Note: the PDK is modified. The flow below ran on ASAP7 with modified .lib files, in which the cells' delays, pin capacitances and power were randomly rescaled. The results are therefore not those of the original ASAP7. The other PDK files (.lef, .gds, wire RC) are unchanged.

**config.mk**
```make
export PLATFORM = asap7
export DESIGN_NAME = reg_wb_scheduler
export DESIGN_NICKNAME = d
export VERILOG_FILES = /design/src/rtl/reg_wb_pkg.sv /design/src/rtl/reg_scoreboard.sv /design/src/rtl/reg_wb_scheduler.sv
export SDC_FILE = /design/constraint.sdc
export NUM_CORES = 1
export LEC_CHECK = 0
export BC_NLDM_LIB_FILES = /design/modified/asap7sc7p5t_AO_RVT_FF_nldm_211120.lib /design/modified/asap7sc7p5t_INVBUF_RVT_FF_nldm_220122.lib /design/modified/asap7sc7p5t_OA_RVT_FF_nldm_211120.lib /design/modified/asap7sc7p5t_SIMPLE_RVT_FF_nldm_211120.lib /design/modified/asap7sc7p5t_SEQ_RVT_FF_nldm_220123.lib
export BUFFER_PORTS_ARGS = -buffer_cell BUFx2_ASAP7_75t_R
export CAP_MARGIN = 15
export CORE_AREA = 1 1 27.5 14.5
export CORNER = BC
export CTS_CLUSTER_DIAMETER = 15
export DETAILED_ROUTE_END_ITERATION = 6
export DIE_AREA = 0 0 28.5 15.5
export PLACE_DENSITY_LB_ADDON = 0.1
export SYNTH_ARGS = -nofsm -noshare
export SYNTH_HDL_FRONTEND = slang
export SYNTH_SLANG_ARGS = --single-unit
```
**constraint.sdc**
```tcl
# times in ps, capacitances in fF
create_clock -name CLK -period 201 [get_ports CLK]
set_input_delay 20.1 -clock CLK [delete_from_list [all_inputs] [get_ports CLK]]
set_output_delay 20.1 -clock CLK [all_outputs]
set_load 1 [all_outputs]
```
**src/rtl/reg_wb_pkg.sv**
```systemverilog
// Shared types and constants for the register-file write-back scheduler.
package reg_wb_pkg;
   localparam int REG_ADDR_W   = 5;
   localparam int NUM_REGS     = 32;
   localparam int DATA_W       = 64;
   localparam int ZERO_REG_DEF = 31;

   typedef logic [REG_ADDR_W-1:0] reg_addr_t;
   typedef logic [DATA_W-1:0]     reg_data_t;

   typedef enum logic {
      SRC_ALU = 1'b0,
      SRC_MEM = 1'b1
   } wb_src_e;

   function automatic logic is_zero_reg(input reg_addr_t addr, input int zero_reg, input int zero_en);
      return (zero_en != 0) && (addr == reg_addr_t'(zero_reg));
   endfunction
endpackage

```
**src/rtl/reg_scoreboard.sv**
```systemverilog
// Per-register outstanding-write counters with saturation, underflow error and read-port stall lookup.
module reg_scoreboard
   import reg_wb_pkg::*;
#(
   parameter int CNT_W       = 2,
   parameter int ZERO_REG    = ZERO_REG_DEF,
   parameter int ZERO_REG_EN = 1
) (
   input  logic      i_clk,
   input  logic      i_rst_n,
   input  logic      i_issue_valid,
   input  reg_addr_t i_issue_reg,
   output logic      o_issue_ready,
   input  logic      i_dec_valid,
   input  reg_addr_t i_dec_reg,
   input  reg_addr_t i_read_a,
   input  reg_addr_t i_read_b,
   output logic      o_stall_a,
   output logic      o_stall_b,
   output logic      o_sb_err
);

   localparam logic [CNT_W-1:0] CNT_MAX = '1;

   logic [CNT_W-1:0]    r_cnt [NUM_REGS];
   logic                r_sb_err;
   logic                w_issue_zero;
   logic                w_dec_hit;
   logic                w_inc;
   logic                w_dec_underflow;
   logic                w_issue_overflow;
   logic [NUM_REGS-1:0] w_inc_vec;
   logic [NUM_REGS-1:0] w_dec_vec;

   assign w_issue_zero = is_zero_reg(i_issue_reg, ZERO_REG, ZERO_REG_EN);
   // A commit landing on the same edge frees a slot, so a saturated register may still accept an issue.
   assign w_dec_hit     = i_dec_valid && (i_dec_reg == i_issue_reg);
   assign o_issue_ready = w_issue_zero || (r_cnt[i_issue_reg] != CNT_MAX) || w_dec_hit;

   assign w_inc            = i_issue_valid && o_issue_ready && !w_issue_zero;
   assign w_dec_underflow  = i_dec_valid && (r_cnt[i_dec_reg] == '0);
   assign w_issue_overflow = i_issue_valid && !o_issue_ready;

   always_comb begin
      w_inc_vec              = '0;
      w_dec_vec              = '0;
      w_inc_vec[i_issue_reg] = w_inc;
      w_dec_vec[i_dec_reg]   = i_dec_valid;
   end

   always_ff @(posedge i_clk or negedge i_rst_n) begin
      if (!i_rst_n) begin
         for (int i = 0; i < NUM_REGS; i++) begin
            r_cnt[i] <= '0;
         end
      end else begin
         for (int i = 0; i < NUM_REGS; i++) begin
            case ({w_inc_vec[i], w_dec_vec[i]})
               2'b10:   r_cnt[i] <= r_cnt[i] + CNT_W'(1);
               2'b01:   if (r_cnt[i] != '0) r_cnt[i] <= r_cnt[i] - CNT_W'(1);
               default: r_cnt[i] <= r_cnt[i];
            endcase
         end
      end
   end

   always_ff @(posedge i_clk or negedge i_rst_n) begin
      if (!i_rst_n) begin
         r_sb_err <= 1'b0;
      end else if (w_dec_underflow || w_issue_overflow) begin
         r_sb_err <= 1'b1;
      end
   end

   assign o_sb_err  = r_sb_err;
   assign o_stall_a = !is_zero_reg(i_read_a, ZERO_REG, ZERO_REG_EN) && (r_cnt[i_read_a] != '0);
   assign o_stall_b = !is_zero_reg(i_read_b, ZERO_REG, ZERO_REG_EN) && (r_cnt[i_read_b] != '0);

endmodule

```
**src/rtl/reg_wb_scheduler.sv**
```systemverilog
// Round-robin arbiter of ALU/load write-backs onto the single register-file write port,
// with a registered output stage and a scoreboard that stalls reads of in-flight registers.
module reg_wb_scheduler
   import reg_wb_pkg::*;
#(
   parameter int CNT_W       = 2,
   parameter int ZERO_REG    = ZERO_REG_DEF,
   parameter int ZERO_REG_EN = 1
) (
   input  logic              CLK,
   input  logic              RESET_N,
   input  logic              ISSUE_VALID,
   input  logic [4:0]        ISSUE_REG,
   output logic              ISSUE_READY,
   input  logic              WB0_VALID,
   input  logic [4:0]        WB0_REG,
   input  logic [63:0]       WB0_DATA,
   output logic              WB0_READY,
   input  logic              WB1_VALID,
   input  logic [4:0]        WB1_REG,
   input  logic [63:0]       WB1_DATA,
   output logic              WB1_READY,
   input  logic [4:0]        READ_REG_A,
   input  logic [4:0]        READ_REG_B,
   output logic              STALL_A,
   output logic              STALL_B,
   output logic [4:0]        WRITE_REG,
   output logic [63:0]       WRITE_DATA,
   output logic              REG_WRITE_ENABLE,
   output logic              SB_ERR
);

   wb_src_e   r_last;
   reg_addr_t r_write_reg;
   reg_data_t r_write_data;
   logic      r_write_en;

   logic      w_gnt_alu;
   logic      w_gnt_mem;
   logic      w_gnt_any;
   logic      w_gnt_zero;
   reg_addr_t w_gnt_reg;
   reg_data_t w_gnt_data;

   assign w_gnt_alu  = WB0_VALID && (!WB1_VALID || (r_last == SRC_MEM));
   assign w_gnt_mem  = WB1_VALID && (!WB0_VALID || (r_last == SRC_ALU));
   assign w_gnt_any  = w_gnt_alu || w_gnt_mem;
   assign w_gnt_reg  = w_gnt_alu ? WB0_REG  : WB1_REG;
   assign w_gnt_data = w_gnt_alu ? WB0_DATA : WB1_DATA;
   assign w_gnt_zero = is_zero_reg(w_gnt_reg, ZERO_REG, ZERO_REG_EN);

   assign WB0_READY = w_gnt_alu;
   assign WB1_READY = w_gnt_mem;

   // Zero-register writes are consumed but never reach the file, so the output stage holds.
   always_ff @(posedge CLK or negedge RESET_N) begin
      if (!RESET_N) begin
         r_last       <= SRC_MEM;
         r_write_reg  <= '0;
         r_write_data <= '0;
         r_write_en   <= 1'b0;
      end else begin
         r_write_en <= w_gnt_any && !w_gnt_zero;
         if (w_gnt_any && !w_gnt_zero) begin
            r_write_reg  <= w_gnt_reg;
            r_write_data <= w_gnt_data;
         end
         if (w_gnt_any) begin
            r_last <= w_gnt_alu ? SRC_ALU : SRC_MEM;
         end
      end
   end

   assign WRITE_REG        = r_write_reg;
   assign WRITE_DATA       = r_write_data;
   assign REG_WRITE_ENABLE = r_write_en;

   reg_scoreboard #(
      .CNT_W       (CNT_W),
      .ZERO_REG    (ZERO_REG),
      .ZERO_REG_EN (ZERO_REG_EN)
   ) u_scoreboard (
      .i_clk         (CLK),
      .i_rst_n       (RESET_N),
      .i_issue_valid (ISSUE_VALID),
      .i_issue_reg   (ISSUE_REG),
      .o_issue_ready (ISSUE_READY),
      .i_dec_valid   (r_write_en),
      .i_dec_reg     (r_write_reg),
      .i_read_a      (READ_REG_A),
      .i_read_b      (READ_REG_B),
      .o_stall_a     (STALL_A),
      .o_stall_b     (STALL_B),
      .o_sb_err      (SB_ERR)
   );

endmodule
```
**asap7_excerpts/config.mk**
```make
# Some lines of asap7/config.mk
# The design's config.mk overrides what is set with ?=.
export DONT_USE_CELLS          = *x1p*_ASAP7* *xp*_ASAP7*
export DONT_USE_CELLS          += SDF* ICG*
export MIN_ROUTING_LAYER       ?= M2
export MIN_CLK_ROUTING_LAYER   ?= M4
export MAX_ROUTING_LAYER       ?= M7
```
**asap7_excerpts/tech.lef**
```lef
# Some lines of asap7/lef/asap7_tech_1x_201209.lef
LAYER M1
  TYPE ROUTING ;
  DIRECTION VERTICAL ;
  PITCH 0.036 ;
  WIDTH 0.018 ;
END M1
LAYER M2
  TYPE ROUTING ;
  DIRECTION HORIZONTAL ;
  WIDTH 0.018 ;
  PITCH 0.045 0.036 ;
END M2
LAYER M3
  TYPE ROUTING ;
  DIRECTION VERTICAL ;
  PITCH 0.036 ;
  WIDTH 0.018 ;
END M3
LAYER M4
  TYPE ROUTING ;
  DIRECTION HORIZONTAL ;
  PITCH 0.048 ;
  WIDTH 0.024 ;
END M4
LAYER M5
  TYPE ROUTING ;
  DIRECTION VERTICAL ;
  PITCH 0.048 ;
  WIDTH 0.024 ;
END M5
LAYER M6
  TYPE ROUTING ;
  DIRECTION HORIZONTAL ;
  PITCH 0.064 ;
  WIDTH 0.032 ;
END M6
LAYER M7
  TYPE ROUTING ;
  DIRECTION VERTICAL ;
  PITCH 0.064 ;
  WIDTH 0.032 ;
  TYPE ROUTING ;
  DIRECTION VERTICAL ;
END M7
# Some lines of asap7/lef/asap7sc7p5t_28_R_1x_220121a.lef
SITE asap7sc7p5t
  CLASS CORE ;
  SIZE 0.054 BY 0.270 ;
END asap7sc7p5t
```
**asap7_excerpts/setRC.tcl**
```tcl
# Some lines of asap7/setRC.tcl
# kohm/um and fF/um, for estimates until the routed wires are extracted.
set_layer_rc -layer M2 -resistance 4.62311E-02 -capacitance 1.84542E-01
set_layer_rc -layer M3 -resistance 3.63251E-02 -capacitance 1.53955E-01
set_layer_rc -layer M4 -resistance 2.03083E-02 -capacitance 1.89434E-01
set_layer_rc -layer M5 -resistance 1.93005E-02 -capacitance 1.71593E-01
set_layer_rc -layer M6 -resistance 1.18619E-02 -capacitance 1.76146E-01
set_layer_rc -layer M7 -resistance 1.25311E-02 -capacitance 1.47030E-01
set_wire_rc -signal -resistance 3.23151E-02 -capacitance 1.73323E-01
set_wire_rc -clock -resistance 5.13971E-02 -capacitance 1.44549E-01
```
**asap7_excerpts/modified/cells.lib**
```liberty
/* Modified .lib (not the original ASAP7 values) */
/* Excerpt of the modified library that the flow read. It holds, for a selection of cell families,
   the type with the most instances after synthesis of the first run. It also covers part of the
   worst setup path after synthesis of the first run. Some of that path's arcs have their delay
   table, with only the index points near the path's slews and loads. Where several tables fit an
   arc's edges, the slowest sets its delay; tables that set no delay on this path are left out.
   Further tables are examples, with their first few index points only. All files have the units and
   conditions of the first. Everything else is left out. */
/* /design/modified/asap7sc7p5t_AO_RVT_FF_nldm_211120.lib (modified) */
library (asap7sc7p5t_AO_RVT_FF_nldm_211120) {
  delay_model : table_lookup;
  capacitive_load_unit (1,ff);
  leakage_power_unit : "1pW";
  time_unit : "1ps";
  voltage_unit : "1V";
  nom_voltage : 0.77;
  lu_table_template (delay_template_7x7_x1) {
    variable_1 : input_net_transition;
    variable_2 : total_output_net_capacitance;
  }
  power_lut_template (power_template_7x7_x1) {
    variable_1 : input_transition_time;
    variable_2 : total_output_net_capacitance;
  }
  cell (AO21x1_ASAP7_75t_R) {
    area : 0.08748;
    leakage_power () {
      value : 92.6771;
    }
    pin (Y) {
      direction : output;
      function : "(A1 * A2) + (B)";
      timing () {
        related_pin : "A1";
        timing_sense : positive_unate;
        timing_type : combinational;
        cell_rise (delay_template_7x7_x1) {
          index_1 ("5, 10, 20");
          index_2 ("0.72, 1.44");
          values ( \
            "9.47523, 11.2232", \
            "10.1499, 11.9007", \
            "11.2669, 13.0498" \
          );
        }
      }
      internal_power () {
        related_pin : "B";
        when : "(!A1 * !A2)";
        rise_power (power_template_7x7_x1) {
          index_1 ("5, 10");
          index_2 ("0.72, 1.44, 2.88");
          values ( \
            "0.149476, 0.156508, 0.162606", \
            "0.142298, 0.148085, 0.154397" \
          );
        }
      }
    }
    pin (A1) {
      direction : input;
      capacitance : 0.81221;
    }
    pin (A2) {
      direction : input;
      capacitance : 0.830767;
    }
    pin (B) {
      direction : input;
      capacitance : 0.831147;
    }
  }
}
/* /design/modified/asap7sc7p5t_INVBUF_RVT_FF_nldm_220122.lib (modified) */
library (asap7sc7p5t_INVBUF_RVT_FF_nldm_211120) {
  lu_table_template (delay_template_7x7_x1) {
    variable_1 : input_net_transition;
    variable_2 : total_output_net_capacitance;
  }
  cell (BUFx12f_ASAP7_75t_R) {
    area : 0.26244;
    pin (Y) {
      direction : output;
      function : "A";
      timing () {
        related_pin : "A";
        timing_sense : positive_unate;
        timing_type : combinational;
        cell_rise (delay_template_7x7_x1) {
          index_1 ("5, 10, 20");
          index_2 ("11.52, 23.04");
          values ( \
            "8.31363, 10.2747", \
            "9.23869, 11.1981", \
            "10.7696, 12.7372" \
          );
        }
      }
    }
    pin (A) {
      direction : input;
      capacitance : 3.74652;
    }
  }
  cell (BUFx2_ASAP7_75t_R) {
    area : 0.0729;
    leakage_power () {
      value : 98.2858;
    }
    pin (Y) {
      direction : output;
      function : "A";
    }
    pin (A) {
      direction : input;
      capacitance : 0.83094;
    }
  }
  cell (INVx1_ASAP7_75t_R) {
    area : 0.04374;
    leakage_power () {
      value : 53.8167;
    }
    pin (Y) {
      direction : output;
      function : "!A";
    }
    pin (A) {
      direction : input;
      capacitance : 0.731576;
    }
  }
  cell (INVx3_ASAP7_75t_R) {
    area : 0.0729;
    pin (Y) {
      direction : output;
      function : "!A";
      timing () {
        related_pin : "A";
        timing_sense : negative_unate;
        timing_type : combinational;
        cell_rise (delay_template_7x7_x1) {
          index_1 ("10, 20");
          index_2 ("1.44, 2.88, 5.76");
          values ( \
            "3.14858, 4.12903, 5.67341", \
            "4.11697, 5.39831, 7.42419" \
          );
        }
      }
    }
    pin (A) {
      direction : input;
      capacitance : 2.09661;
    }
  }
}
/* /design/modified/asap7sc7p5t_OA_RVT_FF_nldm_211120.lib (modified) */
library (asap7sc7p5t_OA_RVT_FF_nldm_211120) {
  lu_table_template (delay_template_7x7_x1) {
    variable_1 : input_net_transition;
    variable_2 : total_output_net_capacitance;
  }
  cell (OA21x2_ASAP7_75t_R) {
    area : 0.10206;
    leakage_power () {
      value : 143.256;
    }
    pin (Y) {
      direction : output;
      function : "(A1 * B) + (A2 * B)";
      timing () {
        related_pin : "B";
        timing_sense : positive_unate;
        timing_type : combinational;
        when : "(A1 * !A2)";
        cell_fall (delay_template_7x7_x1) {
          index_1 ("5, 10");
          index_2 ("2.88, 5.76");
          values ( \
            "12.2898, 15.4179", \
            "13.6797, 16.8143" \
          );
        }
      }
    }
    pin (A1) {
      direction : input;
      capacitance : 0.612173;
    }
    pin (A2) {
      direction : input;
      capacitance : 0.642005;
    }
    pin (B) {
      direction : input;
      capacitance : 0.629958;
    }
  }
}
/* /design/modified/asap7sc7p5t_SIMPLE_RVT_FF_nldm_211120.lib (modified) */
library (asap7sc7p5t_SIMPLE_RVT_FF_nldm_250407) {
  lu_table_template (delay_template_7x7) {
    variable_1 : input_net_transition;
    variable_2 : total_output_net_capacitance;
  }
  power_lut_template (power_template_7x7) {
    variable_1 : input_transition_time;
    variable_2 : total_output_net_capacitance;
  }
  cell (AND2x2_ASAP7_75t_R) {
    area : 0.08748;
    cell_leakage_power : 126.118;
    leakage_power () {
      value : 126.118;
    }
    pin (Y) {
      direction : output;
      function : "(A * B)";
      internal_power () {
        related_pin : "B";
        rise_power (power_template_7x7) {
          index_1 ("5, 10");
          index_2 ("1.44, 2.88");
          values ( \
            "1.09143, 1.12787", \
            "1.07492, 1.10678" \
          );
        }
      }
    }
    pin (A) {
      direction : input;
      capacitance : 0.542906;
    }
    pin (B) {
      direction : input;
      capacitance : 0.553931;
    }
  }
  cell (AND4x2_ASAP7_75t_R) {
    area : 0.11664;
    pin (Y) {
      direction : output;
      function : "(A * B * C * D)";
      timing () {
        related_pin : "D";
        timing_sense : positive_unate;
        timing_type : combinational;
        cell_rise (delay_template_7x7) {
          index_1 ("5, 10");
          index_2 ("2.88, 5.76");
          values ( \
            "24.538, 28.9596", \
            "25.0563, 29.4763" \
          );
        }
      }
    }
    pin (A) {
      direction : input;
      capacitance : 0.630574;
    }
    pin (B) {
      direction : input;
      capacitance : 0.589096;
    }
    pin (C) {
      direction : input;
      capacitance : 0.586912;
    }
    pin (D) {
      direction : input;
      capacitance : 0.603934;
    }
  }
  cell (NAND2x1_ASAP7_75t_R) {
    area : 0.08748;
    cell_leakage_power : 86.1669;
    leakage_power () {
      value : 86.1669;
    }
    pin (Y) {
      direction : output;
      function : "(!A) + (!B)";
      timing () {
        related_pin : "B";
        timing_sense : negative_unate;
        timing_type : combinational;
        cell_fall (delay_template_7x7) {
          index_1 ("5, 10");
          index_2 ("0.72, 1.44, 2.88");
          values ( \
            "4.57166, 5.94868, 8.61011", \
            "5.59314, 7.24216, 9.95976" \
          );
        }
      }
    }
    pin (A) {
      direction : input;
      capacitance : 1.59689;
    }
    pin (B) {
      direction : input;
      capacitance : 1.59921;
    }
  }
  cell (NOR2x1_ASAP7_75t_R) {
    area : 0.08748;
    cell_leakage_power : 61.4697;
    leakage_power () {
      value : 61.4697;
    }
    pin (Y) {
      direction : output;
      function : "(!A * !B)";
      timing () {
        related_pin : "A";
        timing_sense : negative_unate;
        timing_type : combinational;
        cell_rise (delay_template_7x7) {
          index_1 ("5, 10");
          index_2 ("0.72, 1.44, 2.88");
          values ( \
            "4.73646, 6.05516, 8.63438", \
            "5.58723, 6.94802, 9.54015" \
          );
        }
      }
    }
    pin (A) {
      direction : input;
      capacitance : 1.30733;
    }
    pin (B) {
      direction : input;
      capacitance : 1.32503;
    }
  }
  cell (OR3x1_ASAP7_75t_R) {
    area : 0.08748;
    cell_leakage_power : 101.201;
    leakage_power () {
      value : 101.201;
    }
    pin (Y) {
      direction : output;
      function : "(A) + (B) + (C)";
    }
    pin (A) {
      direction : input;
      capacitance : 0.653695;
    }
    pin (B) {
      direction : input;
      capacitance : 0.613187;
    }
    pin (C) {
      direction : input;
      capacitance : 0.646268;
    }
  }
  cell (OR4x2_ASAP7_75t_R) {
    area : 0.11664;
    pin (Y) {
      direction : output;
      function : "(A) + (B) + (C) + (D)";
      timing () {
        related_pin : "D";
        timing_sense : positive_unate;
        timing_type : combinational;
        cell_rise (delay_template_7x7) {
          index_1 ("5, 10");
          index_2 ("1.44, 2.88");
          values ( \
            "6.66931, 7.86614", \
            "7.49476, 8.68852" \
          );
        }
      }
    }
    pin (A) {
      direction : input;
      capacitance : 0.656953;
    }
    pin (B) {
      direction : input;
      capacitance : 0.61397;
    }
    pin (C) {
      direction : input;
      capacitance : 0.611683;
    }
    pin (D) {
      direction : input;
      capacitance : 0.629715;
    }
  }
  cell (TIEHIx1_ASAP7_75t_R) {
    area : 0.04374;
    cell_leakage_power : 0.838901;
    leakage_power () {
      value : 0.838901;
    }
    pin (H) {
      direction : output;
      function : "1";
    }
  }
  cell (XNOR2x2_ASAP7_75t_R) {
    area : 0.16038;
    cell_leakage_power : 180.607;
    leakage_power () {
      value : 180.607;
    }
    pin (Y) {
      direction : output;
      function : "(A * B) + (!A * !B)";
      timing () {
        related_pin : "A";
        timing_sense : non_unate;
        timing_type : combinational;
        cell_rise (delay_template_7x7) {
          index_1 ("5, 10");
          index_2 ("1.44, 2.88, 5.76");
          values ( \
            "11.8191, 13.1115, 15.4319", \
            "12.4777, 13.7732, 16.0912" \
          );
        }
      }
    }
    pin (A) {
      direction : input;
      capacitance : 1.60172;
    }
    pin (B) {
      direction : input;
      capacitance : 1.50122;
    }
  }
}
/* /design/modified/asap7sc7p5t_SEQ_RVT_FF_nldm_220123.lib (modified) */
library (asap7sc7p5t_SEQ_RVT_FF_nldm_220123) {
  lu_table_template (delay_template_7x7) {
    variable_1 : input_net_transition;
    variable_2 : total_output_net_capacitance;
  }
  power_lut_template (passive_power_template_7x1) {
    variable_1 : input_transition_time;
  }
  cell (DFFASRHQNx1_ASAP7_75t_R) {
    area : 0.37908;
    leakage_power () {
      value : 335.581;
    }
    pin (QN) {
      direction : output;
      function : "IQN";
      timing () {
        related_pin : "CLK";
        timing_sense : non_unate;
        timing_type : rising_edge;
        cell_rise (delay_template_7x7) {
          index_1 ("5, 10, 20");
          index_2 ("0.72, 1.44, 2.88");
          values ( \
            "21.7969, 23.8807, 27.3202", \
            "22.6908, 24.7806, 28.2217", \
            "24.2884, 26.3784, 29.8192" \
          );
        }
      }
    }
    pin (CLK) {
      direction : input;
      capacitance : 0.744665;
      internal_power () {
        when : "(!D * !RESETN * !SETN * !QN)";
        rise_power (passive_power_template_7x1) {
          index_1 ("5, 10, 20");
          values ( \
            "0.351225, 0.346143, 0.341221" \
          );
        }
      }
    }
    pin (D) {
      direction : input;
      capacitance : 0.922675;
    }
    pin (RESETN) {
      direction : input;
      capacitance : 1.18831;
    }
    pin (SETN) {
      direction : input;
      capacitance : 1.7234;
    }
    ff (IQN,IQNN) {
      clear : "!SETN";
      clocked_on : "CLK";
      next_state : "!D";
      preset : "!RESETN";
    }
  }
}
```
The following results are with the modified .lib, not the original.
# --- Cells and area after synthesis of the first run, for the excerpt's cell types ---
synth_cells_by_type:
  columns: ["cell", "count", "total_area_um2"]
  rows:
  - ["AO21x1", 252, 22.045]
  - ["INVx1", 176, 7.698]
  - ["DFFASRHQNx1", 136, 51.555]
  - ["AND2x2", 128, 11.197]
  - ["OA21x2", 96, 9.798]
  - ["NAND2x1", 77, 6.736]
  - ["BUFx2", 61, 4.447]
  - ["NOR2x1", 35, 3.062]
  - ["OR3x1", 24, 2.100]
  - ["XNOR2x2", 10, 1.604]
  - ["BUFx12f", 1, 0.262]
  - ["AND4x2", 1, 0.117]
  - ["OR4x2", 1, 0.117]
  - ["INVx3", 1, 0.073]
  - ["TIEHIx1", 1, 0.044]
  - ["types not in the excerpt (19)", 296, 32.061]
  - ["all cells", 1296, 152.915]

# --- Cell delays on the worst setup path before layout of the first run ---
# Ideal clock, no wire load.
synth_path_start:
  kind: "input to register"
  input_arrival_ps: 20.1
synth_arcs:
  columns: ["cell", "arc", "edge_in_out", "input_slew_ps", "fanout", "output_load_fF", "arc_delay_ps", "t_out_ps"]
  rows:
  - ["BUFx6f", "A->Y", "rise->rise", 0.0, 8, 14.62, 9.6, 29.7]
  - ["BUFx12f", "A->Y", "rise->rise", 11.0, 10, 15.97, 10.1, 39.8]
  - ["NAND2x1", "B->Y", "rise->fall", 7.9, 1, 0.43, 4.5, 44.4]
  - ["OA211x2", "B->Y", "fall->fall", 6.3, 1, 0.61, 20.4, 64.8]
  - ["OA21x2", "A1->Y", "fall->fall", 7.7, 1, 0.63, 13.6, 78.4]
  - ["OR4x1", "D->Y", "fall->fall", 5.1, 1, 0.61, 13.0, 91.5]
  - ["OA21x2", "A1->Y", "fall->fall", 4.9, 1, 0.62, 13.1, 104.5]
  - ["OA21x2", "B->Y", "fall->fall", 5.1, 4, 3.93, 13.5, 118.0]
  - ["INVx3", "A->Y", "fall->rise", 11.9, 4, 4.58, 5.3, 123.3]
  - ["BUFx6f", "A->Y", "rise->rise", 6.9, 10, 11.43, 10.0, 133.3]
  - ["AND4x2", "D->Y", "rise->rise", 9.0, 4, 3.89, 26.5, 159.8]
  - ["AND4x1", "C->Y", "rise->rise", 16.3, 1, 0.62, 18.6, 178.4]
  - ["OR4x2", "D->Y", "rise->rise", 8.2, 1, 0.92, 6.8, 185.2]
synth_path_end:
  t_arrival_ps: 185.2
  required_time_ps: 192.5
  path_slack_ps: 7.3

The following results are with the modified .lib, not the original.
==> results of run 1 <==
[layout make-up]
class,count,area (um2),share of cell area
Tie cell,136,5.949,0.02986
Timing Repair Buffer,409,33.42,0.1677
Tap cell,123,3.587,0.01800
Clock buffer,23,7.232,0.03630
Clock inverter,9,1.720,0.008636
Inverter,177,7.786,0.03908
Sequential cell,136,51.55,0.2588
Multi-Input combinational cell,909,87.98,0.4416
[power groups by stage]
stage | clock, uW | combinational (uW) | sequential, uW
final | 1960 | 2350 | 1470
after global routing | 2010 | 2420 | 1480
after CTS | 1970 | 2270 | 1470
after detailed placement | 0 | 2150 | 1500
after global placement | 0 | 2130 | 1490
after floorplan | 0 | 1490 | 1570
[cell usage after synthesis, types with 12 or more instances]
cell and count:
DFFASRHQNx1 136, NAND3x1 12, AND4x1 20, OR3x1 24
AND2x2 128, OA211x2 46, NOR2x1 35, INVx1 176
OAI21x1 28, BUFx2 61, AND3x1 101, OA21x2 96
AO21x1 252, AOI21x1 25, NAND2x1 77
[state kept, by name (all words and copies together) (netlist names)]
| register | count |
|---|---|
| REG_WRITE_ENABLE | 1 |
| WRITE_DATA | 64 |
| WRITE_REG | 5 |
| u_scoreboard.o_sb_err | 1 |
| u_scoreboard.r_cnt | 64 |
| r_last | 1 |
[worst paths after layout]
check	slack (ps)	end	startpoint	cells after the start
hold reg to reg	26	u_scoreboard.r_cnt[3]$_DFFE_PN0P_	u_scoreboard.r_cnt[2]$_DFFE_PN0P_	1
setup reg to reg	0.09	WRITE_DATA[32]$_DFFE_PN0P_	r_last$_DFFE_PN1P_	8
min in group asynchronous	7	WRITE_DATA[0]$_DFFE_PN0P_	RESET_N	3
max in group asynchronous	140	u_scoreboard.r_cnt[60]$_DFFE_PN0P_	RESET_N	4
hold / removal	1	WRITE_REG[4]$_DFFE_PN0P_	WB1_REG[4]	4
setup / recovery	-3	STALL_B	u_scoreboard.r_cnt[34]$_DFFE_PN0P_	9
[worst max-delay path: stages (launching register included)]
cell	delay [ps]
DFFASRHQNx1	31
AND2x2	19
AND2x2	13
OR3x1	10
OA211x2	20
INVx1	3
OA211x2	16
OR3x1	6
OA21x2	13
BUFx3	7
[cell families (layout without fill, tap and decap cells)]
| logic type | after synthesis | in the layout | share of synthesized area |
|---|---|---|---|
| compound gates | 469 | 469 | 0.3031 |
| other cells | 1 | 136 | 0.0002860 |
| xor+xnor | 15 | 15 | 0.01573 |
| flops | 136 | 136 | 0.3371 |
| simple gates | 425 | 425 | 0.2535 |
| buf+inv | 250 | 618 | 0.09020 |
[repair_timing]
| item | CTS | global route |
|---|---|---|
| pin swaps | 6 | 11 |
| setup buffers | 14 | 5 |
| endpoints found under the setup margin | 3 | 27 |
| gates resized for setup | 7 | 15 |
| hold buffers | 51 | 2 |
| endpoints found under the hold margin | 71 | 2 |
[routing by layer]
layer  vias to the layer above  share of wire
M4                         217           0.13
M2                        7561           0.35
M1                        5265              -
M7                           -              0
M6                           0        0.00088
M5                           6          0.049
M3                        1017           0.47
[placed cells by master, fill, tap and decap left out, types with 2 or more instances in the layout]
master / n
BUFx6f: 14
OR4x1: 11
XNOR2x2: 10
AND2x2: 128
NAND2x2: 3
NAND3x2: 2
AND5x1: 4
NAND3x1: 10
AO22x1: 7
INVx4: 4
BUFx16f: 22
OA211x2: 46
DFFASRHQNx1: 136
CKINVDCx5p33: 2
BUFx3: 106
TIEHIx1: 136
AOI21x1: 25
CKINVDCx6p67: 2
BUFx2: 282
AND4x1: 20
NAND2x1: 74
AO21x1: 251
OAI21x1: 28
BUFx12f: 5
NOR2x1: 35
AOI211x1: 3
AO221x1: 3
INVx1: 177
AO32x1: 8
OR2x2: 8
OA21x2: 96
XOR2x2: 5
AND3x1: 101
BUFx4f: 2
OR3x1: 24
OR5x1: 3
[through the flow]
stage / cells / util / TNS [ps] / cell area, um2
2_1_floorplan: 1431 / - / 0 / 158.8
3_3_place_gp: 1819 / 0.5242 / -35.99 / 183.5
3_5_place_dp: 1819 / 0.5242 / -76.44 / 183.5
4_1_cts: 1915 / 0.5643 / -6.490 / 197.6
5_1_grt: 1922 / 0.5691 / -21.08 / 199.2
6_report: 1922 / 0.5691 / -2.539 / 199.2
==> impl_metrics.toml, run 1 <==
[clock_network]
cts_buffers = 17
cts_tree = "built"
clock_sinks = 136
ctsHtreeMaxLevel = 4
clock-root-buffer = "BUFx8"
clk_pin_slew_ps = 11
clock_latency_ps = 44
ctsLongestPathBuffers = 2

[global_routing]
grt_pass1_vias = 13113
busiest_layer = "M2"
grt_max_degree = 68
grt_pass1_wl_mm = 6.847
use_m2 = 0.2683
grtUsagem3 = 0.2376
grt_usage = 0.1218
m4_usage = 0.05051
gr-total-overflow = 0

[cells_and_area]
antennaDiodeCount = 0
n_fill_cell = 1981
fin_nets = 1944
drive_gt1_frac = 0.4130
syn_to_final_growth_pct = 30.28

[detailed_routing]
vias_per_cell = 7.318
drt-m2-wl_mm = 1.594
via_count = 14066
wl_mm = 4.522
drc = 0
m3_length_mm = 2.118
first_pass_iters = 5
wl_per_cell_um = 2.353
drt_iter0_drc = 298
wl_m4_um = 583
drtAntennaViolNets = 0

[timing]
rsz0062_at_grt = "yes"
fin_ws_ps = -2.539
fmax_mhz = 4913
timing.hold.ws_ps = 1.216
fin_skew_ps = 6.006
maxSlewHeadroom = 0.3420
setup_viol = 1
fin_crit_ps = 203.5
fin_crit_sh = 1.013
worst_pin_slew_ps = 210.5
final_max_slew_viol_count = 0
hold_viol = 0

[logic_synthesis]
synthTopCellsByArea = "DFFASRHQNx1, AO21x1, AND2x2"
avgSynthCellArea_um2 = 0.1180
yosysSeqAreaShare = 0.3371
synth_top_area_frac = 0.3371
synth_largest_area_cell = "DFFASRHQNx1"
synthCells = 1296
synthFlopType = "DFFASRHQNx1"
async_flop_share = 1.000
yosysUniqueCellTypes = 34
syn-cell-area_um2 = 152.9
synth_warnings = 1
synth-seq-cells = 136

[power_and_ir_drop]
p_total_uw = 5774
pwr-share-clk = 0.339
ir_drop_mv = 10.72
p_sw_uw = 2059
pwr_density_cell_mw_per_mm2 = 28990
p_seq_frac = 0.255
p_int_uw = 3715
combPwrFrac = 0.407
p_sw_frac = 0.3566
p_leak_uw = 0.1574

[outcome]
violations = "negative setup slack"
status = "finished with violations"

[worst_hold_path]
holdCritPathClass = "in -> reg"

[floorplanning]
dieArea_um2 = 441.8
dieWidth_um = 28.50
ios = 234
initial_core_util = 0.4368
rows = 49
core_area_um2 = 350.1
fp.dieH_um = 15.50

[placement]
gp_congestion = 0.6123
dp_hpwl_mm = 3.461
io_buffers = 233
pre_cts_slack_ps = -5.741

[critical_path]
arrival_ps = 183
critPathCaptureType = "output port"
cp-start-kind = "register"
critPathMaxFanout = 5
required_ps = 181
setup.worst_path.class = "reg -> out"

[flow_run]
maxCapViolCount = 0
Note: power is estimated with default switching activity, not from simulation.
==> inputs of run 2 (changes only) <==
Settings changed: SKIP_CTS_REPAIR_TIMING set to 1.
The following results are with the modified .lib, not the original.
==> run 2 against run 1 <==
  * The flow still finishes with violations (negative setup slack)
  * Total power down 1.3%
  * Core utilization down 0.50 points
  * Via count up 0.24%
  * Hold slack better by 0.36 ps
  * Final area down 0.87%
  * Count of clock-buffer cells in the layout unchanged
  * Largest cell class unchanged
  * Sequential power about the same
==> impl_metrics.toml, run 2 (synthesized netlist as in run 1, its figures left out) <==
[power_and_ir_drop]
ir_drop_mv = 10.80
p_leak_uw = 0.1550
p_total_uw = 5697
pwr_density_cell_mw_per_mm2 = 28850

[floorplanning]
dieArea_um2 = 441.8
dieWidth_um = 28.50
initial_core_util = 0.4368
fp.dieH_um = 15.50
ios = 234
core_area_um2 = 350.1
rows = 49

[outcome]
violations = "negative setup slack"
status = "finished with violations"

[critical_path]
critPathCaptureType = "output port"
slowest_delay_ps = 34
r2r-end = "u_scoreboard.r_cnt[54]$_DFFE_PN0P_"
cp-start-kind = "register"
setup.worst_path.class = "reg -> out"
crit_start = "u_scoreboard.r_cnt[35]$_DFFE_PN0P_"
rrSetupSlack_ps = -5
crit_chain = "NAND2x1 -> OA211x2 -> OA21x2 -> OR4x1 -> OA21x2 -> OA21x2 -> INVx4 -> BUFx12f -> BUFx2"
arrival_ps = 186
reg2regPathDepth = 12
required_ps = 181
critPathSlowestCell = "DFFASRHQNx1"
r2r-start = "u_scoreboard.r_cnt[35]$_DFFE_PN0P_"
critPathMaxFanout = 12
crit_top_cell = "OA21x2"

[detailed_routing]
drc = 0
vias_per_cell = 7.394
wl_per_cell_um = 2.364
wl_mm = 4.508
first_pass_iters = 6
via_count = 14100
drtAntennaViolNets = 0
drt_iter0_drc = 307

[cells_and_area]
syn_to_final_growth_pct = 29.15
n_fill_cell = 1986
stdcell_count = 1907
antennaDiodeCount = 0
drive_gt1_frac = 0.4103
multiInputGateArea_um2 = 88.12
final_cell_mix = "BUFx2, AO21x1, INVx1, DFFASRHQNx1, TIEHIx1"
fin_nets = 1929
stdcell_area_um2 = 197.5
regArea_um2 = 51.55
layout_commonest_cell = "BUFx2"

[clock_network]
cts_buffers = 17
clock_sinks = 136
clock_latency_ps = 44
ctsLongestPathBuffers = 2
clk_pin_slew_ps = 10
clock-root-buffer = "BUFx8"
cts_tree = "built"
ctsHtreeMaxLevel = 4

[flow_run]
maxCapViolCount = 0

[placement]
post_dp_cell_area_um2 = 183.5
dp_hpwl_mm = 3.461
gp_congestion = 0.6123
dp.cells = 1819
pre_cts_slack_ps = -5.741
io_buffers = 233

[timing]
fin_crit_sh = 1.026
fin_crit_ps = 206.1
final_max_slew_viol_count = 0
hold_viol = 0
rsz0062_at_grt = "yes"
maxSlewHeadroom = 0.3581
fin_ws_ps = -5.146
setup_viol = 19
timing.hold.ws_ps = 1.577
worst_pin_slew_ps = 205.4
fin_skew_ps = 6.794
fmax_mhz = 4851

[global_routing]
grt_pass1_vias = 12778
grt_usage = 0.1197
grt_pass1_wl_mm = 6.719
gr-total-overflow = 0
grt_max_degree = 68

[worst_hold_path]
hp-start = "WB1_DATA[54]"
holdCritPathClass = "in -> reg"
hold_end = "WRITE_DATA[54]$_DFFE_PN0P_"
holdPathStages = 3
run 2: final cells by class:
| class | instances | share of cell area |
|---|---|---|
| clock buffers | 23 | 0.03662 |
| clock inverters | 9 | 0.008712 |
| inverters | 177 | 0.03942 |
| multi-input cells | 909 | 0.4462 |
| flip-flops and latches | 136 | 0.2611 |
| well taps | 123 | 0.01816 |
| tie cells | 136 | 0.03012 |
| repair buffers | 394 | 0.1597 |
run 2: metal layers:
metal / wire [um] / global-route usage / vias up
M3: 2102 / 0.2291 / 1000
M4: 564 / 0.05275 / 225
M1: - / - / 5236
M2: 1613 / 0.2654 / 7634
M5: 223 / 0.04032 / 5
M6: 5 / 0 / 0
M7: 0 / 0 / -
run 2: report_power, final:
part	internal [uW]	leakage [uW]	total, uW	switching (uW)
Sequential	1250	0.0285	1490	236
Combinational	1180	0.117	2260	1070
Clock	1220	0.00940	1960	733
Total	3650	0.155	5700	2040
run 2: worst max-delay path, delay by kind of cell (launching register included):
kind | cells | cell delay (ps)
simple gates | 2 | 19
flops | 1 | 34
compound gates | 4 | 61
buf+inv | 3 | 22
run 2: worst max-delay path by stage:
stage,cells after the start,end
2_1_floorplan,13,u_scoreboard.r_cnt[10]$_DFFE_PN0P_
3_3_place_gp,13,u_scoreboard.r_cnt[16]$_DFFE_PN0P_
3_5_place_dp,13,u_scoreboard.r_cnt[60]$_DFFE_PN0P_
4_1_cts,10,ISSUE_READY
5_1_grt,10,ISSUE_READY
6_report,9,ISSUE_READY
run 2: per-stage QoR:
stage / setup TNS [ps] / util
2_1_floorplan: 0 / -
3_3_place_gp: -35.99 / 0.5242
3_5_place_dp: -76.44 / 0.5242
4_1_cts: -36.57 / 0.5498
5_1_grt: -164.4 / 0.5641
6_report: -44.85 / 0.5641
==> inputs of run 3 (changes only) <==
Settings changed: CORE_AREA 1 1 27.5 14.5 to 1 1 28.8 15.2, DIE_AREA 0 0 28.5 15.5 to 0 0 29.8 16.2.
Clock period 201 ps to 250 ps, I/O delays scaled along.
The following results are with the modified .lib, not the original.
==> run 3 against run 2 <==
  * The flow finishes with violations (negative hold slack)
  * Largest cell class unchanged
  * Sequential share of layout area is 1.1 points higher
  * Core utilization is 7.8 points lower
  * Hold slack lost 2.9 ps
  * Sequential power decreased by 11%
  * Flip-flop and latch count unchanged
==> impl_metrics.toml, run 3 (synthesized netlist as in run 1, its figures left out) <==
[timing]
hold_viol = 5
maxSlewHeadroom = 0.4785
fin_crit_ps = 246.5
final_max_slew_viol_count = 0
fmax_mhz = 4057
fin_crit_sh = 0.9859
rsz0062_at_grt = "no"
setup_viol = 0
worst_pin_slew_ps = 166.9
tns_ps = 0
fin_skew_ps = 21.48
timing.hold.ws_ps = -1.356

[floorplanning]
ios = 234
dieArea_um2 = 482.8
dieWidth_um = 29.80
fp.dieH_um = 16.20
initial_core_util = 0.3924
rows = 52
core_area_um2 = 389.7

[detailed_routing]
drt-m2-wl_mm = 1.889
via_count = 13867
wl_per_cell_um = 2.590
drt_iter0_drc = 383
m3_length_mm = 1.870
drtAntennaViolNets = 0
drc = 0
wl_m4_um = 746
first_pass_iters = 5
vias_per_cell = 7.565
wl_mm = 4.747

[critical_path]
critPathMaxFanout = 22
arrival_ps = 221
crit_chain = "NAND2x1 -> OA211x2 -> OA21x2 -> OR4x1 -> OA21x2 -> OA21x2 -> INVx4 -> BUFx6f -> BUFx2"
rrSetupSlack_ps = 22
reg2regPathDepth = 11
endpoint = "ISSUE_READY"
crit_start = "u_scoreboard.r_cnt[43]$_DFFE_PN0P_"
critPathCaptureType = "output port"
required_ps = 225
setup.worst_path.class = "reg -> out"
cp-start-kind = "register"
r2r-start = "u_scoreboard.r_cnt[43]$_DFFE_PN0P_"
r2r-end = "u_scoreboard.r_cnt[6]$_DFFE_PN0P_"
slowest_delay_ps = 33
crit_top_cell = "OA21x2"
critPathSlowestCell = "DFFASRHQNx1"

[cells_and_area]
fin_nets = 1847
layout_commonest_cell = "BUFx2"
syn_to_final_growth_pct = 23.99
antennaDiodeCount = 0
final_cell_mix = "BUFx2, AO21x1, INVx1, DFFASRHQNx1, TIEHIx1"
drive_gt1_frac = 0.3760
n_fill_cell = 2138
final_util = 0.4865

[global_routing]
grt_pass1_wl_mm = 6.906
grt_max_degree = 68
grt_usage = 0.1164
grt_pass1_vias = 12106
gr-total-overflow = 0

[clock_network]
cts_tree = "built"
clock_sinks = 136
cts_buffers = 17
clock-root-buffer = "BUFx8"
ctsHtreeMaxLevel = 4
ctsLongestPathBuffers = 2
clk_pin_slew_ps = 10
clock_latency_ps = 58

[power_and_ir_drop]
pwr-share-clk = 0.353
combPwrFrac = 0.348
ir_drop_mv = 11.70
p_sw_frac = 0.3691
p_seq_frac = 0.300
p_sw_uw = 1626
pwr_density_cell_mw_per_mm2 = 23240
p_int_uw = 2780
p_leak_uw = 0.1442

[outcome]
status = "finished with violations"
violations = "negative hold slack"

[worst_hold_path]
holdCritPathClass = "in -> reg"
hp-start = "WB1_DATA[49]"

[placement]
io_buffers = 233
gp_congestion = 0.6436
dp_hpwl_mm = 3.622

[flow_run]
maxCapViolCount = 0
==> run 3: worst min path at each step <==
| stage | end | slack (ps) | cells past startpoint |
|---|---|---|---|
| 2_1_floorplan | r_last$_DFFE_PN1P_ | 10 | 0 |
| 3_3_place_gp | u_scoreboard.r_cnt[3]$_DFFE_PN0P_ | 28 | 1 |
| 3_5_place_dp | u_scoreboard.r_cnt[3]$_DFFE_PN0P_ | 28 | 1 |
| 4_1_cts | WRITE_DATA[22]$_DFFE_PN0P_ | -9 | 1 |
| 5_1_grt | WRITE_DATA[49]$_DFFE_PN0P_ | 0.3 | 4 |
| 6_report | WRITE_DATA[49]$_DFFE_PN0P_ | -1 | 4 |
==> run 3: power by group through the flow <==
stage | logic (uW) | clock network, uW | registers [uW]
after floorplan | 1200 | 0 | 1260
final | 1530 | 1550 | 1320
after global placement | 1480 | 0 | 1320
after detailed placement | 1490 | 0 | 1330
after global routing | 1590 | 1600 | 1330
after CTS | 1490 | 1550 | 1320
==> run 3: worst max-delay path, delay by kind of cell, from the launching register on <==
family	cells	cell delay, ps
compound gates	4	66
buf+inv	3	37
flops	1	33
simple gates	2	21
==> run 3: final cells by class <==
cell class | count | area [um2] | area share
Clock buffer | 22 | 6.911 | 0.03645
Clock inverter | 10 | 1.954 | 0.01030
Inverter | 177 | 7.786 | 0.04106
Multi-Input combinational cell | 909 | 87.52 | 0.4616
Sequential cell | 136 | 51.55 | 0.2719
Tap cell | 131 | 3.820 | 0.02015
Tie cell | 136 | 5.949 | 0.03138
Timing Repair Buffer | 312 | 24.10 | 0.1271
==> run 3: through the flow <==
| step | total power, uW | cell area [um2] | hold WS, ps | instances | worst slack, ps |
|---|---|---|---|---|---|
| after global placement | 2809 | 176.9 | 27.84 | 1750 | 18.76 |
| after global routing | 4517 | 189.6 | 0.3371 | 1833 | 0.5190 |
| after detailed placement | 2815 | 176.9 | 28.26 | 1750 | 16.55 |
| final | 4407 | 189.6 | -1.356 | 1833 | 3.516 |
| after floorplan | 2465 | 158.8 | 9.783 | 1431 | 51.42 |
| after CTS | 4365 | 185.7 | -8.720 | 1782 | 7.365 |
==> run 3: routing by layer <==
metal | GRT usage | part of all wire | vias up
M4 | 0.07302 | 0.16 | 250
M1 | - | - | 5072
M7 | 0 | 0 | -
M3 | 0.1853 | 0.39 | 1112
M5 | 0.03640 | 0.051 | 6
M6 | 0 | 0.00021 | 0
M2 | 0.2850 | 0.40 | 7427
